The PDK used here is IHP SG13G2 with a modified .lib file: the timing, capacitance and power values were changed, while the .lef, .gds and wire RC files are unchanged. All results below are for the modified .lib, and differ from what the original PDK gives.

==> src/rtl/seq_scan_ctrl.sv <==
// -----------------------------------------------------------------------------
// seq_scan_ctrl
//
// Serial pattern scanner. A scan is launched from IDLE by start, using a
// pattern length of 1..8 bits, overlapping or non-overlapping detection, and a
// target match count. The configuration is latched at launch. Qualified
// serial bits are shifted into a history register. Each detected pattern gives
// a one-cycle match pulse. When the target count is reached, the scan ends
// with a one-cycle done pulse.
//
// Ports
//   clk          : single clock, rising edge
//   rst          : synchronous active-high reset
//   start        : launch a scan (honoured only in IDLE)
//   abort        : terminate an active scan (honoured only in SCAN)
//   cfg_pattern  : target pattern, first-received bit is cfg_pattern[cfg_len-1]
//   cfg_len      : pattern length, legal 1..8
//   cfg_overlap  : 1 = overlapping detection, 0 = non-overlapping
//   cfg_target   : match count that ends a scan, legal 1..255
//   in, in_valid : serial data bit and its qualifier
//   match        : one-cycle pulse per detected pattern
//   match_count  : matches counted in the current or last scan
//   busy         : high while scanning
//   done         : one-cycle pulse when the target count is reached
//   err          : one-cycle pulse when a start is rejected
// -----------------------------------------------------------------------------
module seq_scan_ctrl (
   input  logic       clk,
   input  logic       rst,
   input  logic       start,
   input  logic       abort,
   input  logic [7:0] cfg_pattern,
   input  logic [3:0] cfg_len,
   input  logic       cfg_overlap,
   input  logic [7:0] cfg_target,
   input  logic       in,
   input  logic       in_valid,
   output logic       match,
   output logic [7:0] match_count,
   output logic       busy,
   output logic       done,
   output logic       err
);

   typedef enum logic [1:0] {
      IDLE = 2'd0,
      SCAN = 2'd1,
      DONE = 2'd2
   } state_t;

   state_t     r_state;
   state_t     w_state_next;

   // Only the newest 7 bits of history are needed. The incoming bit
   // completes the 8-bit compare window.
   logic [6:0] r_hist;
   logic [6:0] w_hist_next;
   logic [3:0] r_fill;
   logic [3:0] w_fill_next;
   logic [7:0] r_count;
   logic [7:0] w_count_next;

   // Configuration latched at the accepted start.
   logic [7:0] r_pattern;
   logic [7:0] w_pattern_next;
   logic [3:0] r_len;
   logic [3:0] w_len_next;
   logic       r_overlap;
   logic       w_overlap_next;
   logic [7:0] r_target;
   logic [7:0] w_target_next;

   logic       r_match;
   logic       w_match_next;
   logic       r_err;
   logic       w_err_next;

   logic [7:0] w_word;
   logic [7:0] w_mask;
   logic [3:0] w_fill_inc;
   logic [7:0] w_count_inc;
   logic       w_cfg_legal;
   logic       w_hit;

   // Window mask: the low r_len bits take part in the compare.
   generate
      for (genvar gi = 0; gi < 8; gi++) begin : g_mask
         assign w_mask[gi] = (r_len > 4'(gi));
      end
   endgenerate

   assign w_word      = {r_hist, in};
   assign w_fill_inc  = (r_fill >= 4'd8) ? 4'd8 : (r_fill + 4'd1);
   assign w_count_inc = r_count + 8'd1;
   assign w_cfg_legal = (cfg_len >= 4'd1) && (cfg_len <= 4'd8) && (cfg_target != 8'd0);

   // The fill test makes sure every compared bit was received in this scan.
   // In non-overlap mode, it also makes sure the bits come after the previous
   // match.
   assign w_hit = (({1'b0, r_fill} + 5'd1) >= {1'b0, r_len}) &&
                  ((w_word & w_mask) == (r_pattern & w_mask));

   always_comb begin
      w_state_next   = r_state;
      w_hist_next    = r_hist;
      w_fill_next    = r_fill;
      w_count_next   = r_count;
      w_pattern_next = r_pattern;
      w_len_next     = r_len;
      w_overlap_next = r_overlap;
      w_target_next  = r_target;
      w_match_next   = 1'b0;
      w_err_next     = 1'b0;

      case (r_state)
         IDLE: begin
            if (start) begin
               if (w_cfg_legal) begin
                  w_pattern_next = cfg_pattern;
                  w_len_next     = cfg_len;
                  w_overlap_next = cfg_overlap;
                  w_target_next  = cfg_target;
                  w_hist_next    = 7'd0;
                  w_fill_next    = 4'd0;
                  w_count_next   = 8'd0;
                  w_state_next   = SCAN;
               end else begin
                  w_err_next = 1'b1;
               end
            end
         end

         SCAN: begin
            // abort wins over anything this cycle's sample would have done.
            if (abort) begin
               w_state_next = IDLE;
            end else if (in_valid) begin
               w_hist_next = w_word[6:0];
               w_fill_next = w_fill_inc;
               if (w_hit) begin
                  w_match_next = 1'b1;
                  w_count_next = w_count_inc;
                  if (!r_overlap) begin
                     w_fill_next = 4'd0;
                  end
                  if (w_count_inc == r_target) begin
                     w_state_next = DONE;
                  end
               end
            end
         end

         DONE: begin
            w_state_next = IDLE;
         end

         default: begin
            w_state_next = IDLE;
         end
      endcase
   end

   always_ff @(posedge clk) begin
      if (rst) begin
         r_state   <= IDLE;
         r_hist    <= 7'd0;
         r_fill    <= 4'd0;
         r_count   <= 8'd0;
         r_pattern <= 8'd0;
         r_len     <= 4'd0;
         r_overlap <= 1'b0;
         r_target  <= 8'd0;
         r_match   <= 1'b0;
         r_err     <= 1'b0;
      end else begin
         r_state   <= w_state_next;
         r_hist    <= w_hist_next;
         r_fill    <= w_fill_next;
         r_count   <= w_count_next;
         r_pattern <= w_pattern_next;
         r_len     <= w_len_next;
         r_overlap <= w_overlap_next;
         r_target  <= w_target_next;
         r_match   <= w_match_next;
         r_err     <= w_err_next;
      end
   end

   assign match       = r_match;
   assign err         = r_err;
   assign match_count = r_count;
   assign busy        = (r_state == SCAN);
   assign done        = (r_state == DONE);

endmodule
==> config.mk <==
export PLATFORM = ihp-sg13g2
export DESIGN_NAME = seq_scan_ctrl
export DESIGN_NICKNAME = d
export VERILOG_FILES = /design/src/rtl/seq_scan_ctrl.sv
export SDC_FILE = /design/constraint.sdc
export NUM_CORES = 1
export LEC_CHECK = 0
export ABC_AREA = 1
export ABC_CLOCK_PERIOD_IN_PS = 1080
export BUFFER_PORTS_ARGS = -buffer_cell sg13g2_buf_1
export CORE_AREA = 18 18 114 117
export CTS_CLUSTER_SIZE = 5
export DETAILED_ROUTE_END_ITERATION = 12
export DIE_AREA = 0 0 132 135
export LIB_FILES = /design/modified/sg13g2_stdcell_typ_1p20V_25C.lib
export PLACE_DENSITY = 0.73
export SLEW_MARGIN = 10
export SYNTH_ARGS = -nofsm -noshare
export SYNTH_HDL_FRONTEND = slang
export SYNTH_SLANG_ARGS = --single-unit
==> constraint.sdc <==
create_clock -name clk -period 1.08 [get_ports clk]
set_input_delay 0.324 -clock clk [delete_from_list [all_inputs] [get_ports clk]]
set_output_delay 0.324 -clock clk [all_outputs]
set_load 0.05 [all_outputs]
==> ihp-sg13g2_excerpts/config.mk <==
# Some lines of ihp-sg13g2/config.mk
# A value set with ?= is a default, which the design's own settings replace.
export DONT_USE_CELLS += \
sg13g2_lgcp_1 \
sg13g2_sighold \
sg13g2_slgcp_1 \
sg13g2_dfrbp_2
export MIN_ROUTING_LAYER    ?= Metal2
export MAX_ROUTING_LAYER    ?= Metal5
==> ihp-sg13g2_excerpts/tech.lef <==
# Some lines of ihp-sg13g2/lef/sg13g2_tech.lef
LAYER Metal2
  TYPE ROUTING ;
  DIRECTION VERTICAL ;
  PITCH 0.48 ;
  WIDTH 0.20 ;
END Metal2
LAYER Metal3
  TYPE ROUTING ;
  DIRECTION HORIZONTAL ;
  PITCH 0.42 ;
  WIDTH 0.20 ;
END Metal3
LAYER Metal4
  TYPE ROUTING ;
  DIRECTION VERTICAL ;
  PITCH 0.48 ;
  WIDTH 0.20 ;
END Metal4
LAYER Metal5
  TYPE ROUTING ;
  DIRECTION HORIZONTAL ;
  PITCH 0.42 ;
  WIDTH 0.20 ;
END Metal5
# Some lines of ihp-sg13g2/lef/sg13g2_stdcell.lef
SITE CoreSite
  CLASS CORE ;
  SIZE 0.48 BY 3.78 ;
END CoreSite
==> ihp-sg13g2_excerpts/setRC.tcl <==
# Some lines of ihp-sg13g2/setRC.tcl
# kohm/um and pF/um, for estimates until the routed wires are extracted.
set_layer_rc -layer Metal2 -resistance 2.53519E-03 -capacitance 1.69121E-04
set_layer_rc -layer Metal3 -resistance 1.54329E-03 -capacitance 1.82832E-04
set_layer_rc -layer Metal4 -resistance 6.31424E-04 -capacitance 1.66454E-04
set_layer_rc -layer Metal5 -resistance 6.84051E-04 -capacitance 8.57431E-05
set_wire_rc -signal -resistance 2.07259E-03 -capacitance 1.73072E-04
set_wire_rc -clock -resistance 2.48603E-03 -capacitance 1.44812E-04
==> ihp-sg13g2_excerpts/modified/cells.lib <==
/* Modified .lib (not the original IHP SG13G2 values) */
/* Excerpt of the modified library that the flow read. Cells: for some kinds of gate, the type with
   the most total area after synthesis of the first run. It also covers part of the worst setup path
   after layout of the first run. Some of that path's arcs have their delay table, with only the
   index points near the path's slews and loads. The other tables are samples, cut to their first
   index points. Everything else is left out. */
/* /design/modified/sg13g2_stdcell_typ_1p20V_25C.lib (modified) */
library (sg13g2_stdcell_typ_1p20V_25C) {
  delay_model : table_lookup;
  capacitive_load_unit (1,pf);
  leakage_power_unit : "1pW";
  time_unit : "1ns";
  voltage_unit : "1V";
  nom_voltage : 1.2;
  power_lut_template (POWER_7x7ds1) {
    variable_1 : input_transition_time;
    variable_2 : total_output_net_capacitance;
  }
  lu_table_template (TIMING_DELAY_7x7ds1) {
    variable_1 : input_net_transition;
    variable_2 : total_output_net_capacitance;
  }
  power_lut_template (passive_POWER_7x1ds1) {
    variable_1 : input_transition_time;
  }
  cell (sg13g2_a21oi_1) {
    area : 9.072;
    cell_leakage_power : 124.78;
    pin (Y) {
      direction : "output";
      function : "!((A1*A2)+B1)";
      timing () {
        related_pin : "A2";
        timing_sense : negative_unate;
        timing_type : combinational;
        cell_fall (TIMING_DELAY_7x7ds1) {
          index_1 ("0.0186, 0.0966");
          index_2 ("0.001, 0.0234");
          values ( \
            "0.0362929, 0.114742", \
            "0.0601959, 0.145734" \
          );
        }
      }
      internal_power () {
        related_pin : "B1";
        rise_power (POWER_7x7ds1) {
          index_1 ("0.0186, 0.0966, 0.174");
          index_2 ("0.001, 0.0234, 0.039");
          values ( \
            "0.00207249, 0.002486, 0.00244785", \
            "0.00201756, 0.00225601, 0.0023004", \
            "0.00215988, 0.00218527, 0.00224026" \
          );
        }
      }
    }
    pin (A1) {
      direction : "input";
      capacitance : 0.00343587;
      rise_capacitance : 0.00340395;
      fall_capacitance : 0.00346779;
    }
    pin (A2) {
      direction : "input";
      capacitance : 0.00347642;
      rise_capacitance : 0.00352923;
      fall_capacitance : 0.0034236;
    }
    pin (B1) {
      direction : "input";
      capacitance : 0.00328125;
      rise_capacitance : 0.00336163;
      fall_capacitance : 0.00320088;
    }
  }
  cell (sg13g2_and3_1) {
    area : 12.7008;
    cell_leakage_power : 92.3971;
    pin (X) {
      direction : "output";
      function : "(A*B*C)";
      timing () {
        related_pin : "A";
        timing_sense : positive_unate;
        timing_type : combinational;
        cell_rise (TIMING_DELAY_7x7ds1) {
          index_1 ("0.0186, 0.0966, 0.174");
          index_2 ("0.001, 0.0234, 0.039");
          values ( \
            "0.0899004, 0.165508, 0.209471", \
            "0.1217, 0.197818, 0.242069", \
            "0.144849, 0.222502, 0.266775" \
          );
        }
      }
    }
    pin (A) {
      direction : "input";
      capacitance : 0.00253572;
      rise_capacitance : 0.0025286;
      fall_capacitance : 0.00254283;
    }
    pin (B) {
      direction : "input";
      capacitance : 0.00251441;
      rise_capacitance : 0.00255653;
      fall_capacitance : 0.00247229;
    }
    pin (C) {
      direction : "input";
      capacitance : 0.00252248;
      rise_capacitance : 0.00257661;
      fall_capacitance : 0.00246835;
    }
  }
  cell (sg13g2_buf_1) {
    area : 7.2576;
    cell_leakage_power : 79.4282;
    pin (X) {
      direction : "output";
      function : "A";
    }
    pin (A) {
      direction : "input";
      capacitance : 0.00192388;
      rise_capacitance : 0.00194882;
      fall_capacitance : 0.00189894;
    }
  }
  cell (sg13g2_buf_2) {
    area : 9.072;
    pin (X) {
      direction : "output";
      function : "A";
      timing () {
        related_pin : "A";
        timing_sense : positive_unate;
        timing_type : combinational;
        cell_rise (TIMING_DELAY_7x7ds1) {
          index_1 ("0.0186, 0.0966");
          index_2 ("0.001, 0.0468");
          values ( \
            "0.0403692, 0.0908654", \
            "0.067326, 0.118601" \
          );
        }
      }
    }
    pin (A) {
      direction : "input";
      capacitance : 0.00222637;
      rise_capacitance : 0.00226355;
      fall_capacitance : 0.00218919;
    }
  }
  cell (sg13g2_dfrbpq_1) {
    area : 48.9888;
    cell_leakage_power : 382.887;
    pin (Q) {
      direction : "output";
      function : "IQ";
    }
    pin (CLK) {
      direction : "input";
      capacitance : 0.00315744;
      rise_capacitance : 0.00338506;
      fall_capacitance : 0.00289187;
      internal_power () {
        rise_power (passive_POWER_7x1ds1) {
          index_1 ("0.0186, 0.0966, 0.174");
          values ( \
            "0.00740136, 0.00714254, 0.00716022" \
          );
        }
      }
    }
    pin (D) {
      direction : "input";
      capacitance : 0.00161837;
      rise_capacitance : 0.00160686;
      fall_capacitance : 0.00162988;
    }
    pin (RESET_B) {
      direction : "input";
      capacitance : 0.00579879;
      rise_capacitance : 0.00581011;
      fall_capacitance : 0.00578935;
    }
    ff (IQ,IQN) {
      clear : "RESET_B'";
      clocked_on : "CLK";
      next_state : "D";
    }
  }
  cell (sg13g2_dfrbpq_2) {
    area : 50.8032;
    pin (Q) {
      direction : "output";
      function : "IQ";
      timing () {
        related_pin : "CLK";
        timing_sense : non_unate;
        timing_type : rising_edge;
        cell_rise (TIMING_DELAY_7x7ds1) {
          index_1 ("0.0186, 0.0966");
          index_2 ("0.001, 0.0468");
          values ( \
            "0.133983, 0.191396", \
            "0.164022, 0.221428" \
          );
        }
      }
    }
    pin (CLK) {
      direction : "input";
      capacitance : 0.00316813;
      rise_capacitance : 0.00339614;
      fall_capacitance : 0.00290211;
    }
    pin (D) {
      direction : "input";
      capacitance : 0.00162254;
      rise_capacitance : 0.0016112;
      fall_capacitance : 0.00163389;
    }
    pin (RESET_B) {
      direction : "input";
      capacitance : 0.00584902;
      rise_capacitance : 0.00586083;
      fall_capacitance : 0.00583918;
    }
    ff (IQ,IQN) {
      clear : "RESET_B'";
      clocked_on : "CLK";
      next_state : "D";
    }
  }
  cell (sg13g2_inv_1) {
    area : 5.4432;
    cell_leakage_power : 55.4428;
    pin (Y) {
      direction : "output";
      function : "!(A)";
      timing () {
        related_pin : "A";
        timing_sense : negative_unate;
        timing_type : combinational;
        cell_rise (TIMING_DELAY_7x7ds1) {
          index_1 ("0.0186, 0.0966, 0.174");
          index_2 ("0.001, 0.0234");
          values ( \
            "0.0135727, 0.056032", \
            "0.02629, 0.0840701", \
            "0.0326431, 0.10628" \
          );
        }
      }
    }
    pin (A) {
      direction : "input";
      capacitance : 0.00260938;
      rise_capacitance : 0.00265647;
      fall_capacitance : 0.0025623;
    }
  }
  cell (sg13g2_nand2_1) {
    area : 7.2576;
    cell_leakage_power : 47.1224;
    pin (Y) {
      direction : "output";
      function : "!(A*B)";
      timing () {
        related_pin : "A";
        timing_sense : negative_unate;
        timing_type : combinational;
        cell_fall (TIMING_DELAY_7x7ds1) {
          index_1 ("0.0186, 0.0966, 0.174");
          index_2 ("0.001, 0.0234");
          values ( \
            "0.0331642, 0.136556", \
            "0.0582243, 0.182159", \
            "0.07235, 0.221318" \
          );
        }
      }
    }
    pin (A) {
      direction : "input";
      capacitance : 0.00320338;
      rise_capacitance : 0.00324968;
      fall_capacitance : 0.00315708;
    }
    pin (B) {
      direction : "input";
      capacitance : 0.00330571;
      rise_capacitance : 0.00343659;
      fall_capacitance : 0.00317482;
    }
  }
  cell (sg13g2_nor2_1) {
    area : 7.2576;
    cell_leakage_power : 64.6803;
    pin (Y) {
      direction : "output";
      function : "!(A+B)";
      timing () {
        related_pin : "A";
        timing_sense : negative_unate;
        timing_type : combinational;
        cell_rise (TIMING_DELAY_7x7ds1) {
          index_1 ("0.0186, 0.0966");
          index_2 ("0.001, 0.0234");
          values ( \
            "0.0385921, 0.159084", \
            "0.0603618, 0.187717" \
          );
        }
      }
      internal_power () {
        related_pin : "B";
        rise_power (POWER_7x7ds1) {
          index_1 ("0.0186, 0.0966");
          index_2 ("0.001, 0.0234, 0.039");
          values ( \
            "0.00167468, 0.00198792, 0.0019898", \
            "0.00161214, 0.00179802, 0.00182465" \
          );
        }
      }
    }
    pin (A) {
      direction : "input";
      capacitance : 0.00273661;
      rise_capacitance : 0.00271096;
      fall_capacitance : 0.00276226;
    }
    pin (B) {
      direction : "input";
      capacitance : 0.00262715;
      rise_capacitance : 0.00269349;
      fall_capacitance : 0.00256081;
    }
  }
  cell (sg13g2_o21ai_1) {
    area : 9.072;
    cell_leakage_power : 127.906;
    pin (Y) {
      direction : "output";
      function : "!((A1+A2)*B1)";
      timing () {
        related_pin : "A1";
        timing_sense : negative_unate;
        timing_type : combinational;
        cell_rise (TIMING_DELAY_7x7ds1) {
          index_1 ("0.0186, 0.0966, 0.174");
          index_2 ("0.001, 0.0234");
          values ( \
            "0.0528048, 0.176665", \
            "0.0753252, 0.202265", \
            "0.0899684, 0.224174" \
          );
        }
      }
    }
    pin (A1) {
      direction : "input";
      capacitance : 0.00377614;
      rise_capacitance : 0.00387988;
      fall_capacitance : 0.00367239;
    }
    pin (A2) {
      direction : "input";
      capacitance : 0.00374147;
      rise_capacitance : 0.00395084;
      fall_capacitance : 0.0035321;
    }
    pin (B1) {
      direction : "input";
      capacitance : 0.00359479;
      rise_capacitance : 0.00369557;
      fall_capacitance : 0.003494;
    }
  }
  cell (sg13g2_or2_1) {
    area : 9.072;
    cell_leakage_power : 70.0859;
    pin (X) {
      direction : "output";
      function : "(A+B)";
      timing () {
        related_pin : "A";
        timing_sense : positive_unate;
        timing_type : combinational;
        cell_rise (TIMING_DELAY_7x7ds1) {
          index_1 ("0.0186, 0.0966, 0.174");
          index_2 ("0.001, 0.0234");
          values ( \
            "0.0512937, 0.11133", \
            "0.0851127, 0.145625", \
            "0.106922, 0.168226" \
          );
        }
      }
    }
    pin (A) {
      direction : "input";
      capacitance : 0.00214781;
      rise_capacitance : 0.00213959;
      fall_capacitance : 0.00215603;
    }
    pin (B) {
      direction : "input";
      capacitance : 0.00199849;
      rise_capacitance : 0.0020436;
      fall_capacitance : 0.00195338;
    }
  }
  cell (sg13g2_tiehi) {
    area : 7.2576;
    cell_leakage_power : 55.1628;
    pin (L_HI) {
      direction : "output";
      function : "1";
    }
  }
  cell (sg13g2_xnor2_1) {
    area : 14.5152;
    cell_leakage_power : 175.29;
    pin (Y) {
      direction : "output";
      function : "!(A^B)";
      timing () {
        related_pin : "B";
        timing_sense : non_unate;
        timing_type : combinational;
        cell_rise (TIMING_DELAY_7x7ds1) {
          index_1 ("0.0186, 0.0966");
          index_2 ("0.001, 0.0234");
          values ( \
            "0.042426, 0.162189", \
            "0.0678952, 0.194601" \
          );
        }
      }
    }
    pin (A) {
      direction : "input";
      capacitance : 0.00522826;
      rise_capacitance : 0.00525913;
      fall_capacitance : 0.0051974;
    }
    pin (B) {
      direction : "input";
      capacitance : 0.00473213;
      rise_capacitance : 0.00475194;
      fall_capacitance : 0.00471232;
    }
  }
}
(results with the modified .lib)
Yosys cells after proc, flatten, opt, wreduce, memory -nomap -nowiden. Index checks and enable logic that the tools add are counted.

Add/sub/neg operators: 3. $lt $le $gt $ge: 12. Equality and inequality tests: 12. Muxes and demuxes: 28. Bitwise operators: 6. Reductions and logical operators: 12.

Operator list (number): $mux W8 (5); $mux W4 (7); $mux W7 (4); $and A8 B8 Y8 (2); $eq A8 B8 Y1 (2); $gt A4 B3 Y1 const B (4); $pmux W8 S2 (1); $pmux W7 S2 (1); $mux W2 (6); $reduce_and A5 Y1 (2); $add A8 B1 Y8 const B (1); $gt A4 B1 Y1 const B (2); $gt A4 B2 Y1 const B (2); $ne A2 B2 Y1 const B (4); $pmux W4 S2 (1); $reduce_bool A8 Y1 (1); $ne A3 B2 Y1 const B (2); $reduce_and A6 Y1 (1); $add A4 B1 Y5 const B (1); $ge A5 B4 Y1 (1); $add A4 B1 Y4 const B (1); $ge A4 B1 Y1 const B (1); $ge A4 B4 Y1 const B (1); $le A4 B4 Y1 const B (1); other kinds (13) (19).

Register bits after elaboration: 44. Input port bits: 27. Word-level logic and storage cells: 83.

Longest topological paths before layout. Gate-level depths: netlist of the first run.

Depth in word-level cells: 8. Mapped depth: 14. Depth with buffers taken out: 14.

Least setup slack after synthesis of the first run. OpenSTA, ideal clock, no wires.

Kind: register to register. Start point: register r_count[0], in the netlist match_count[0]. End point: register r_state[0]. Setup time: 95 ps. Arrival time: 1087 ps. Setup slack: -102 ps. Cell stages (with the launch flop): 12. Path buffers: 1. Clock period less this slack: 1182 ps. Cells stage by stage: dfrbpq_1 -> buf_8 -> nand2_2 -> nor3_2 -> nand2_2 -> nor3_2 -> xor2_1 -> xor2_1 -> nor2_1 -> a21oi_1 -> nor2b_1 -> nor2b_1.

Word-level cells in the longest chain between the ends: 4.

Ends and longest elaborated chain: start, declared (RTL line 60) `logic [7:0] r_count;`; start signal, assigned (RTL line 179) `r_count <= w_count_next;`; $add A8 B1 Y8 (RTL line 94) `assign w_count_inc = r_count + 8'd1;`; $eq A8 B8 Y1 (RTL line 146) `if (w_count_inc == r_target) begin`; $ne A3 B2 Y1 (no source line); $reduce_and A5 Y1 (no source line); end signal, assigned (RTL line 176) `r_state <= w_state_next;`; end, declared (RTL line 51) `state_t r_state;`.

No other way between the ends. A chain may end at the register's enable or synchronous reset.

Worst setup path after layout of the first run.
Start point: register r_count[1], in the netlist match_count[1]. End point: register r_state[0].

Same word-level chain as after synthesis.

Use of the excerpt's cells after synthesis of the first run.
Instances and area: dfrbpq_1 (number 44, total area 2155.5 µm²); a21oi_1 (number 48, total area 435.5 µm²); nor2_1 (number 56, total area 406.4 µm²); inv_1 (number 49, total area 266.7 µm²); o21ai_1 (number 25, total area 226.8 µm²); xnor2_1 (number 14, total area 203.2 µm²); buf_1 (number 12, total area 87.1 µm²); nand2_1 (number 11, total area 79.8 µm²); and3_1 (number 2, total area 25.4 µm²); buf_2 (number 1, total area 9.1 µm²); or2_1 (number 1, total area 9.1 µm²); tiehi (number 1, total area 7.3 µm²); other types (11) (number 66, total area 725.8 µm²); total (number 330, total area 4637.6 µm²).

Cell delays on the worst setup path of the routed design of the first run. With extracted wires. A load is pins plus wire; the timer also models wire resistance, so a delay can differ from the table's value at that load.

Kind: register to register. Launch clock arrival: 0.1544 ns.

Arcs: dfrbpq_2 (timing arc CLK->Q, edges rise->rise, input wire delay 0.0000 ns, input slew 0.0348 ns, fanout 2, output load 0.0102 pF, arc delay 0.1517 ns); nand2_2 (timing arc B->Y, edges rise->fall, input wire delay 0.0001 ns, input slew 0.0281 ns, fanout 2, output load 0.0091 pF, arc delay 0.0597 ns); nor3_2 (timing arc C->Y, edges fall->rise, input wire delay 0.0001 ns, input slew 0.0435 ns, fanout 2, output load 0.0086 pF, arc delay 0.0815 ns); buf_1 (timing arc A->X, edges rise->rise, input wire delay 0.0001 ns, input slew 0.0832 ns, fanout 1, output load 0.0057 pF, arc delay 0.0657 ns); buf_2 (timing arc A->X, edges rise->rise, input wire delay 0.0001 ns, input slew 0.0249 ns, fanout 2, output load 0.0142 pF, arc delay 0.0570 ns); buf_1 (timing arc A->X, edges rise->rise, input wire delay 0.0003 ns, input slew 0.0284 ns, fanout 2, output load 0.0078 pF, arc delay 0.0530 ns); nor2_1 (timing arc A->Y, edges rise->fall, input wire delay 0.0000 ns, input slew 0.0292 ns, fanout 1, output load 0.0081 pF, arc delay 0.0422 ns); xnor2_1 (timing arc B->Y, edges fall->rise, input wire delay 0.0001 ns, input slew 0.0360 ns, fanout 1, output load 0.0070 pF, arc delay 0.0804 ns); nand2_2 (timing arc A->Y, edges rise->fall, input wire delay 0.0000 ns, input slew 0.0828 ns, fanout 2, output load 0.0119 pF, arc delay 0.0801 ns); nor2_1 (timing arc A->Y, edges fall->rise, input wire delay 0.0001 ns, input slew 0.0612 ns, fanout 1, output load 0.0055 pF, arc delay 0.0753 ns); nand2_1 (timing arc A->Y, edges rise->fall, input wire delay 0.0001 ns, input slew 0.0608 ns, fanout 1, output load 0.0067 pF, arc delay 0.0759 ns); nor3_2 (timing arc C->Y, edges fall->rise, input wire delay 0.0001 ns, input slew 0.0606 ns, fanout 1, output load 0.0057 pF, arc delay 0.0741 ns); a21oi_1 (timing arc A2->Y, edges rise->fall, input wire delay 0.0000 ns, input slew 0.0708 ns, fanout 1, output load 0.0044 pF, arc delay 0.0647 ns); nor2b_1 (timing arc A->Y, edges fall->rise, input wire delay 0.0001 ns, input slew 0.0421 ns, fanout 1, output load 0.0034 pF, arc delay 0.0523 ns); nor2b_1 (timing arc A->Y, edges rise->fall, input wire delay 0.0000 ns, input slew 0.0461 ns, fanout 1, output load 0.0052 pF, arc delay 0.0375 ns).

Arrival time: 1.2068 ns. Data required time: 1.1477 ns. Setup slack: -0.0591 ns.

(results with the modified .lib)
==> flow_summary.yaml, run 1 <==
outcome:
  outcome: "finished with violations"
  violations: "setup timing"
detailed_routing:
  wire_per_inst_um: 18.0
  dr.pass1.iters: 4
  wl_um: 9110
  antenna_left: 0
  drt_iter0_drc: 158
  drt-metal2-wl_um: 5000
  wl_metal4_um: 160
  drc: 0
  vias_per_cell: 5.00
  vias: 2531
  routed-wl-metal3_um: 3890
critical_path:
  crit_arrival_ps: 1210
  crit_path_cell_trace: "nand2_2, nor3_2, buf_1, buf_2, buf_1, nor2_1, xnor2_1, nand2_2, nor2_1, nand2_1, nor3_2, a21oi_1, nor2b_1, nor2b_1"
  worstReg2RegStart: "match_count[1]"
  cp.required_ps: 1150
  cp_num_buf_inv: 3
  critPathMaxStageDelay_ps: 150
  r2r-end: "r_state[0]"
  critical_path.top_delay_family: "simple AND/OR/NAND/NOR gates"
  crit_type: "reg -> reg"
  ff2ff_path_depth: 14
  crit_fanout: 2
  end_kind: "register"
  rrSetupSlack_ps: -60
  cp-start-kind: "register"
  cp_slowest_cell: "dfrbpq_2"
sta:
  rsz0062_at_grt: "true"
  setup_viol: 2
  fin_crit_ps: 1140
  hold_viol: 0
  fin_crit_sh_pct: 105
  setup_ws_ps: -59.1
  slew_headroom_pct: 93.1
  drv_fanout: 0
  fin_tns_setup_ps: -90.4
  max_freq_ghz: 0.878
  slew_violations: 0
  tightest_slew_ps: 172
  fin_worst_skew_ps: 5.41
finish:
  final_nets: 528
  fin_cells: 506
  syn2layout_area_growth_pct: 35.0
  final_common_cell: "buf_1"
  drive_gt1_share_pct: 17.6
  final_util_pct: 69.3
  most-common-layout-cells: "buf_1 (114), inv_1 (48), nor2_1 (46)"
  antenna_cells: 0
grt:
  antenna_found_initial: 0
  grt_max_degree: 9
  grt_usage_pct: 7.05
  grt_overflow: 0
  grt_pass1_vias: 2523
  grt_pass1_wl_um: 14200
power_and_ir_drop:
  p_seq_share_pct: 52.7
  clkPwrFrac_pct: 25.0
  p_sw_share_pct: 29.0
  p_leak_uw: 0.179
  p_sw_uw: 908
  cellInternalPower_uw: 2220
  power.density_nw_per_um2: 500
  comb_power_share_pct: 22.3
  ir_drop_v: 0.00524
floorplan:
  die_w_um: 132
  die_area_um2: 17800
  core_area_um2: 9030
  ios: 39
  num_rows: 25
  tap-cell-count: 0
  initial_core_util_pct: 51.4
  die_y_um: 135
hold_path:
  hold_start: "r_hist[0]"
  min_to: "r_hist[1]"
  worst_hold_path_type: "reg -> reg"
  min_path_cells: 2
placement:
  gp_congestion: 0.491
  io_buffers: 38
  placedCellCount: 474
  dp_hpwl_um: 6970
synth:
  ys_seq_area_share_pct: 46.5
  netlist.area_leader.share_pct: 46.5
  syn_inst: 330
  synth_seq_cells: 44
  synth_top_area_cell: "dfrbpq_1"
  synth_area_um2: 4640
  synth.distinct_cells: 23
  ys_warn_count: 1
  synth.area.top_cells: "dfrbpq_1 (46%), a21oi_1 (9.4%), nor2_1 (8.8%)"
  avgSynthCellArea_um2: 14.1
job:
  cap_violations: 0
clock_network:
  cts_hold_buf: 0
  root_buffer: "buf_4"
  clock_sinks: 44
  clk_pin_slew_ps: 40
  clk_path_buf_depth: 2
  cts_tree: "done"
  clock_latency_ps: 160
  htree_num_levels: 3
  cts_buffers: 9
[per-stage QoR]
step	hold WS, ps	power (uW)	setup WS [ps]	area [um2]
2_1_floorplan	234	2080	-25.9	5030
3_3_place_gp	253	2260	-205	5750
3_5_place_dp	250	2280	-229	5750
4_1_cts	264	3100	-30.4	6110
5_1_grt	273	3300	-147	6260
6_report	270	3130	-59.1	6260
[registers in the layout (all words and copies together), names as in the netlist]
name / count
r_state: 2
r_pattern: 8
match: 1
r_len: 4
r_hist: 7
r_fill: 4
r_overlap: 1
match_count: 8
r_target: 8
err: 1
[cell type report]
| cell class | instances | area, um2 |
|---|---|---|
| clock buffer | 16 | 210 |
| tie | 44 | 319 |
| fill | 464 | 2770 |
| inverter | 51 | 283 |
| multi-input combinational | 220 | 2260 |
| sequential | 44 | 2170 |
| timing repair buffer | 131 | 1020 |
[cell usage after synthesis, drive strengths merged]
master  count
and3        2
tiehi       1
nand2      15
nor3       32
nand2b      2
dfrbpq     44
nand3       3
nor2b      10
nor4        4
nor2       58
or2         1
o21ai      25
inv        51
xor2        6
xnor2      14
buf        14
a21oi      48
[worst max-delay path by stage]
stage          slack (ps)           start  depth (start not counted)          end
2_1_floorplan         -30  match_count[0]                         11   r_state[0]
3_3_place_gp         -210      cfg_len[0]                          8  r_target[1]
3_5_place_dp         -230      cfg_len[0]                         10    r_fill[3]
4_1_cts               -30  match_count[1]                         12   r_state[0]
5_1_grt              -150  match_count[1]                         14   r_state[0]
6_report              -60  match_count[1]                         14   r_state[0]
[kinds of logic (layout without fill, tap and decap cells)]
family	after synthesis	after routing	share of synthesized area, %
AND/OR/NAND/NOR	127	127	24.2
AO/OA/AOI/OAI	73	73	14.3
buffers and inverters	65	198	8.65
flip-flops	44	44	46.5
XOR/XNOR	20	20	6.26
other	1	44	0.156
[tightest hold or removal path: stages, from the launching register on]
cell and delay (ps):
dfrbpq_1 160, a21oi_2 60, nor3_2 20
[power by group through the flow]
stage	clock [uW]	combinational, uW	sequential, uW
after global placement	0	605	1660
after detailed placement	0	621	1660
after CTS	804	651	1650
after floorplan	0	378	1700
final	782	699	1650
after global routing	870	772	1660
[per-layer routing]
layer	vias to the layer above	track usage, %	part of all wire, %
Metal1	1400	-	-
Metal2	1089	18.3	55
Metal3	32	10.9	43
Metal4	10	0	1.8
Metal5	-	0	0.68
[repair_timing]
item                       4_1_cts  5_1_grt
pin swaps                       14       16
cloned                           0        0
setup buffers                   11        6
gates resized for setup         14       25
setup endpoints to repair       40       40
(Power assumes the default switching activity.)
==> inputs of run 2 (changes only) <==
Settings changed: ABC_AREA 1 to unset, ABC_CLOCK_PERIOD_IN_PS 1080 to 1130, CORE_AREA 18 18 114 117 to 18 18 112 115, DIE_AREA 0 0 132 135 to 0 0 130 133, PLACE_DENSITY 0.73 to 0.77.
Clock period 1.08 ns to 1.13 ns, I/O delays scaled along.
(results with the modified .lib)
==> flow_summary.yaml, run 2 <==
clock_network:
  cts_tree: "done"
  cts_buffers: 9
  root_buffer: "buf_4"
  clk_pin_slew_ps: 40
  cts_hold_buf: 0
  clk_path_buf_depth: 2
  clock_sinks: 44
  clock_latency_ps: 160
  htree_num_levels: 3
grt:
  grt_overflow: 0
  grt_max_degree: 9
  grt_pass1_vias: 2896
  grt_pass1_wl_um: 17400
  grt_usage_pct: 8.87
  antenna_found_initial: 0
synth:
  avgSynthCellArea_um2: 14.6
  synth_seq_cells: 44
  ys_seq_area_share_pct: 43.5
  synth-compound-area-share_pct: 12.9
  yosysMostFrequentCell: "nand2_1"
  synth_top_area_cell: "dfrbpq_1"
  muxShareOfSynthArea_pct: 2.24
  synth-xor-area-share_pct: 3.81
  synth_ff_type: "dfrbpq_1"
  ys_warn_count: 1
  netlist.area_leader.share_pct: 43.5
  synth.area.top_cells: "dfrbpq_1 (44%), nand2_1 (10%), a21oi_1 (7.5%)"
  synth.distinct_cells: 32
  synth_comb_area_leader: "simple AND/OR/NAND/NOR gates"
  synthTopCellsByCount: "nand2_1 (68), dfrbpq_1 (44), a21oi_1 (41), nand3_1 (24), nor2_1 (16)"
  synth_area_um2: 4950
  syn_inst: 339
  yosys.area_share.simple_pct: 32.4
sta:
  fin_worst_skew_ps: 4.73
  fin_crit_ps: 1170
  tightest_slew_ps: 296
  setup_viol: 14
  whs_ps: 262
  slew_violations: 0
  rsz0062_at_grt: "true"
  drv_fanout: 0
  setup_ws_ps: -41.0
  hold_viol: 0
  fin_crit_sh_pct: 104
  max_freq_ghz: 0.854
  slew_headroom_pct: 88.2
critical_path:
  cp_slowest_cell: "mux4_1"
  crit_fanout: 3
  crit_arrival_ps: 1220
  crit_start: "r_target[7]"
  end_kind: "register"
  critical_path.top_delay_family: "simple AND/OR/NAND/NOR gates"
  cp.required_ps: 1180
  crit_path_cell_trace: "xor2_1, buf_1, nor3_1, mux4_1, mux2_1, nand4_1, nor3_1"
  worstReg2RegStart: "r_target[7]"
  cp_num_buf_inv: 1
  path_common_cell: "nor3_1"
  critPathMaxStageDelay_ps: 210
  cp-start-kind: "register"
  crit_type: "reg -> reg"
finish:
  fill_cells: 405
  fin_cells: 523
  syn2layout_area_growth_pct: 34.5
  final_nets: 545
  final_common_cell: "buf_1"
  drive_gt1_share_pct: 16.1
  most-common-layout-cells: "buf_1 (120), nand2_1 (53), tiehi (44)"
  multiInputGateArea_um2: 2670
  area.sequential_um2: 2180
  antenna_cells: 0
detailed_routing:
  vias: 2998
  drt-metal2-wl_um: 6190
  wl_metal4_um: 540
  dr.pass1.iters: 4
  antenna_left: 0
  drc: 0
  drt_iter0_drc: 214
  vias_per_cell: 5.73
  wl_um: 11500
  highest_layer: "Metal5"
  wire_per_inst_um: 22.0
  routed-wl-metal3_um: 4780
floorplan:
  num_rows: 25
  ios: 39
  die_area_um2: 17300
  initial_core_util_pct: 56.0
  core_area_um2: 8850
  tap-cell-count: 0
  die_y_um: 133
  die_w_um: 130
placement:
  io_buffers: 38
  dp_hpwl_um: 8590
  placedCellCount: 488
  gp_congestion: 0.486
power_and_ir_drop:
  power.density_nw_per_um2: 414
  p_leak_uw: 0.148
  ir_drop_v: 0.00530
outcome:
  outcome: "finished with violations"
  violations: "setup timing"
job:
  cap_violations: 0
hold_path:
  worst_hold_path_type: "reg -> reg"
  hold_start: "r_pattern[2]"
## run 2: cell count changes in the layout (fill, tap and decap cells not counted), sizes merged, moves of 7 or more
cell   previous run  this run
nand3             3        24
nor4              4        13
a22oi             0         8
nor2             58        16
and2              0         9
o21ai            25        12
buf             147       163
nor3             32        12
xnor2            14         4
a21oi            48        41
nand2            15        68
inv              51         9
## run 2: kinds of logic after synthesis
logic type	Yosys count
AO/OA/AOI/OAI	66
XOR/XNOR	13
buffers and inverters	31
flip-flops	44
multiplexers	5
other	1
AND/OR/NAND/NOR	179
## run 2: where the power goes
group	internal (uW)	switching, uW	total (uW)
clock	361	375	735
combinational	213	318	531
sequential	1460	27.7	1490
total	2040	720	2760
## run 2: repair_timing
action,CTS,global route
cloned,0,0
endpoints found under the setup margin,19,42
endpoints found under the hold margin,0,0
resized for setup,10,42
setup buffers,12,9
pin swaps,16,35
## run 2: final timing paths
check             cells after the start  slack (ps)            to
setup / recovery                      7         -40    r_state[1]
hold / removal                        2         260  r_pattern[2]
setup reg to reg                      7         -40    r_state[1]
hold reg to reg                       2         260  r_pattern[2]
## run 2: layout make-up
cell class              count  area share, %
flip-flops and latches     44           32.7
inverters                   9          0.763
tie cells                  44           4.80
repair buffers            147           18.6
clock buffers              16           3.16
multi-input cells         263           40.1
## run 2: worst min-delay path: cells and delay by family (launching register included)
| family | cells | cell delay [ps] |
|---|---|---|
| flip-flops | 1 | 150 |
| AND/OR/NAND/NOR | 1 | 40 |
| AO/OA/AOI/OAI | 1 | 50 |
## run 2: metal layers
layer / vias to the layer above / GRT usage [%]
Metal3: 105 / 13.3
Metal1: 1546 / -
Metal2: 1344 / 23.6
Metal4: 3 / 0.0834
Metal5: - / 0
## run 2: through the flow
stage / util [%] / total power, uW / area, um2 / setup TNS (ps) / setup slack, ps
after floorplan: - / 1800 / 5310 / -66.5 / -37.4
after global placement: 68.3 / 1940 / 6040 / -4060 / -146
after detailed placement: 68.3 / 1950 / 6040 / -6050 / -207
after CTS: 72.4 / 2720 / 6400 / -12.3 / -12.3
after global routing: 75.3 / 2890 / 6660 / -975 / -111
final: 75.3 / 2760 / 6660 / -217 / -41.0
==> inputs of run 3 (changes only) <==
Settings changed: ABC_AREA set to 1, BUFFER_PORTS_ARGS -buffer_cell sg13g2_buf_1 to unset, CORE_AREA 18 18 112 115 to 35 35 123 126, DIE_AREA 0 0 130 133 to 0 0 158 161, DONT_BUFFER_PORTS set to 1, PLACE_DENSITY 0.77 to 0.76.
(results with the modified .lib)
==> flow_summary.yaml, run 3 (synthesis results as in run 1) <==
clock_network:
  clock_latency_ps: 160
  cts_buffers: 9
  cts_tree: "done"
  root_buffer: "buf_4"
  clk_path_buf_depth: 2
  htree_num_levels: 3
  clk_pin_slew_ps: 30
  cts_hold_buf: 0
  clock_sinks: 44
placement:
  placed_cell_area_um2: 5220
  gp_congestion: 0.511
  io_buffers: 0
  dp_hpwl_um: 7170
  post-place-ws_ps: -157
outcome:
  outcome: "completed"
critical_path:
  end_kind: "register"
  crit_fanout: 3
  crit_type: "reg -> reg"
  crit_start: "match_count[1]"
  ff2ff_path_depth: 14
  rrSetupSlack_ps: 10
  crit_arrival_ps: 1180
  timing.critical_path.to: "r_state[0]"
  cp.required_ps: 1200
  worstReg2RegStart: "match_count[1]"
  cp-start-kind: "register"
  r2r-end: "r_state[0]"
finish:
  syn2layout_area_growth_pct: 23.2
  final_util_pct: 74.8
  antenna_cells: 0
  drive_gt1_share_pct: 16.4
  final_nets: 468
  postLayoutCellArea_um2: 5710
  final_common_cell: "buf_1"
  most-common-layout-cells: "buf_1 (62), nor2_1 (48), inv_1 (47)"
detailed_routing:
  vias_per_cell: 5.20
  antenna_left: 0
  wire_per_inst_um: 21.1
  wl_um: 9390
  vias: 2319
  drc: 0
  wl_metal4_um: 309
  drt-metal2-wl_um: 4890
  dr.pass1.iters: 4
  routed-wl-metal3_um: 4190
  drt_iter0_drc: 140
power_and_ir_drop:
  power.total_uw: 2890
  power.density_nw_per_um2: 507
  p_leak_uw: 0.125
  ir_drop_v: 0.00554
grt:
  grt_overflow: 0
  grt_max_degree: 24
  grt_usage_pct: 4.75
  grt_pass1_wl_um: 13800
  grt_pass1_vias: 2329
  antenna_found_initial: 0
sta:
  rsz0062_at_grt: "true"
  slew_headroom_pct: 90.5
  drv_fanout: 0
  tightest_slew_ps: 239
  fin_crit_ps: 1120
  setup_ws_ps: 13.4
  slew_violations: 0
  fin_crit_sh_pct: 98.8
  hold_viol: 0
  setup_viol: 0
  fin_worst_skew_ps: 4.46
  max_freq_ghz: 0.896
floorplan:
  core_area_um2: 7640
  tap-cell-count: 0
  initial_core_util_pct: 60.7
  ios: 39
  die_y_um: 161
  die_area_um2: 25400
  die_w_um: 158
  num_rows: 23
hold_path:
  worst_hold_path_type: "in -> reg"
job:
  cap_violations: 0
==> run 3: changes by cell type in the layout (fill, tap and decap cells not counted), sizes merged, moves of 13 or more <==
| cell | change |
|---|---|
| buf | -76 |
| inv | +42 |
| nand2 | -53 |
| nand3 | -21 |
| nor2 | +42 |
| nor3 | +20 |
| o21ai | +13 |
==> run 3: area by class of cell <==
type                       count  area, um2
fill                         372       1920
multi-input combinational    220       2180
tie                           44        319
timing repair buffer          71        543
inverter                      51        285
sequential                    44       2170
clock buffer                  16        210
==> run 3: worst max-delay path, stage by stage, from the launching register on <==
cell and delay, ps:
dfrbpq_2 150, nand2_2 60, nor3_2 100, nand2_2 90, buf_1 60, nor2_1 70
nor2_1 50, nor2_2 70, inv_1 30, nand2_1 60, nand2_1 70, nor2_1 80
a21oi_1 60, nor2b_1 50, nor2b_1 30
==> run 3: what timing repair did <==
item                                    CTS  global route
resized for setup                         1            34
pin swaps                                 5            21
setup buffers                             5            14
endpoints found under the setup margin    2            32
==> run 3: worst min path at each step <==
stage / from / to / slack (ps) / depth (start not counted)
final: rst / match_count[7] / 230 / 1
after global routing: rst / match_count[7] / 220 / 1
after CTS: rst / r_fill[3] / 240 / 1
after detailed placement: r_fill[3] / r_fill[3] / 250 / 2
after global placement: r_fill[3] / r_fill[3] / 250 / 2
after floorplan: r_fill[3] / r_fill[3] / 230 / 2
==> run 3: power by group <==
group          total [uW]  internal [uW]  switching (uW)
Combinational         582            198             384
Sequential           1580           1520            65.1
Clock                 728            361             367
Total                2890           2080             817
==> run 3: per-layer routing <==
layer   share of wire [%]  GRT usage [%]  vias up
Metal1                  -              -     1271
Metal2                 52           11.1      994
Metal3                 45           8.12       54
Metal4                3.3              0        0
Metal5                  0              0        -
==> run 3: through the flow <==
stage / instances / TNS [ps] / hold WS (ps)
floorplan: 373 / 0 / 234
global placement: 411 / -2120 / 251
detailed placement: 411 / -3360 / 253
CTS: 432 / -0.227 / 236
global route: 446 / -763 / 221
finish: 446 / 0 / 231
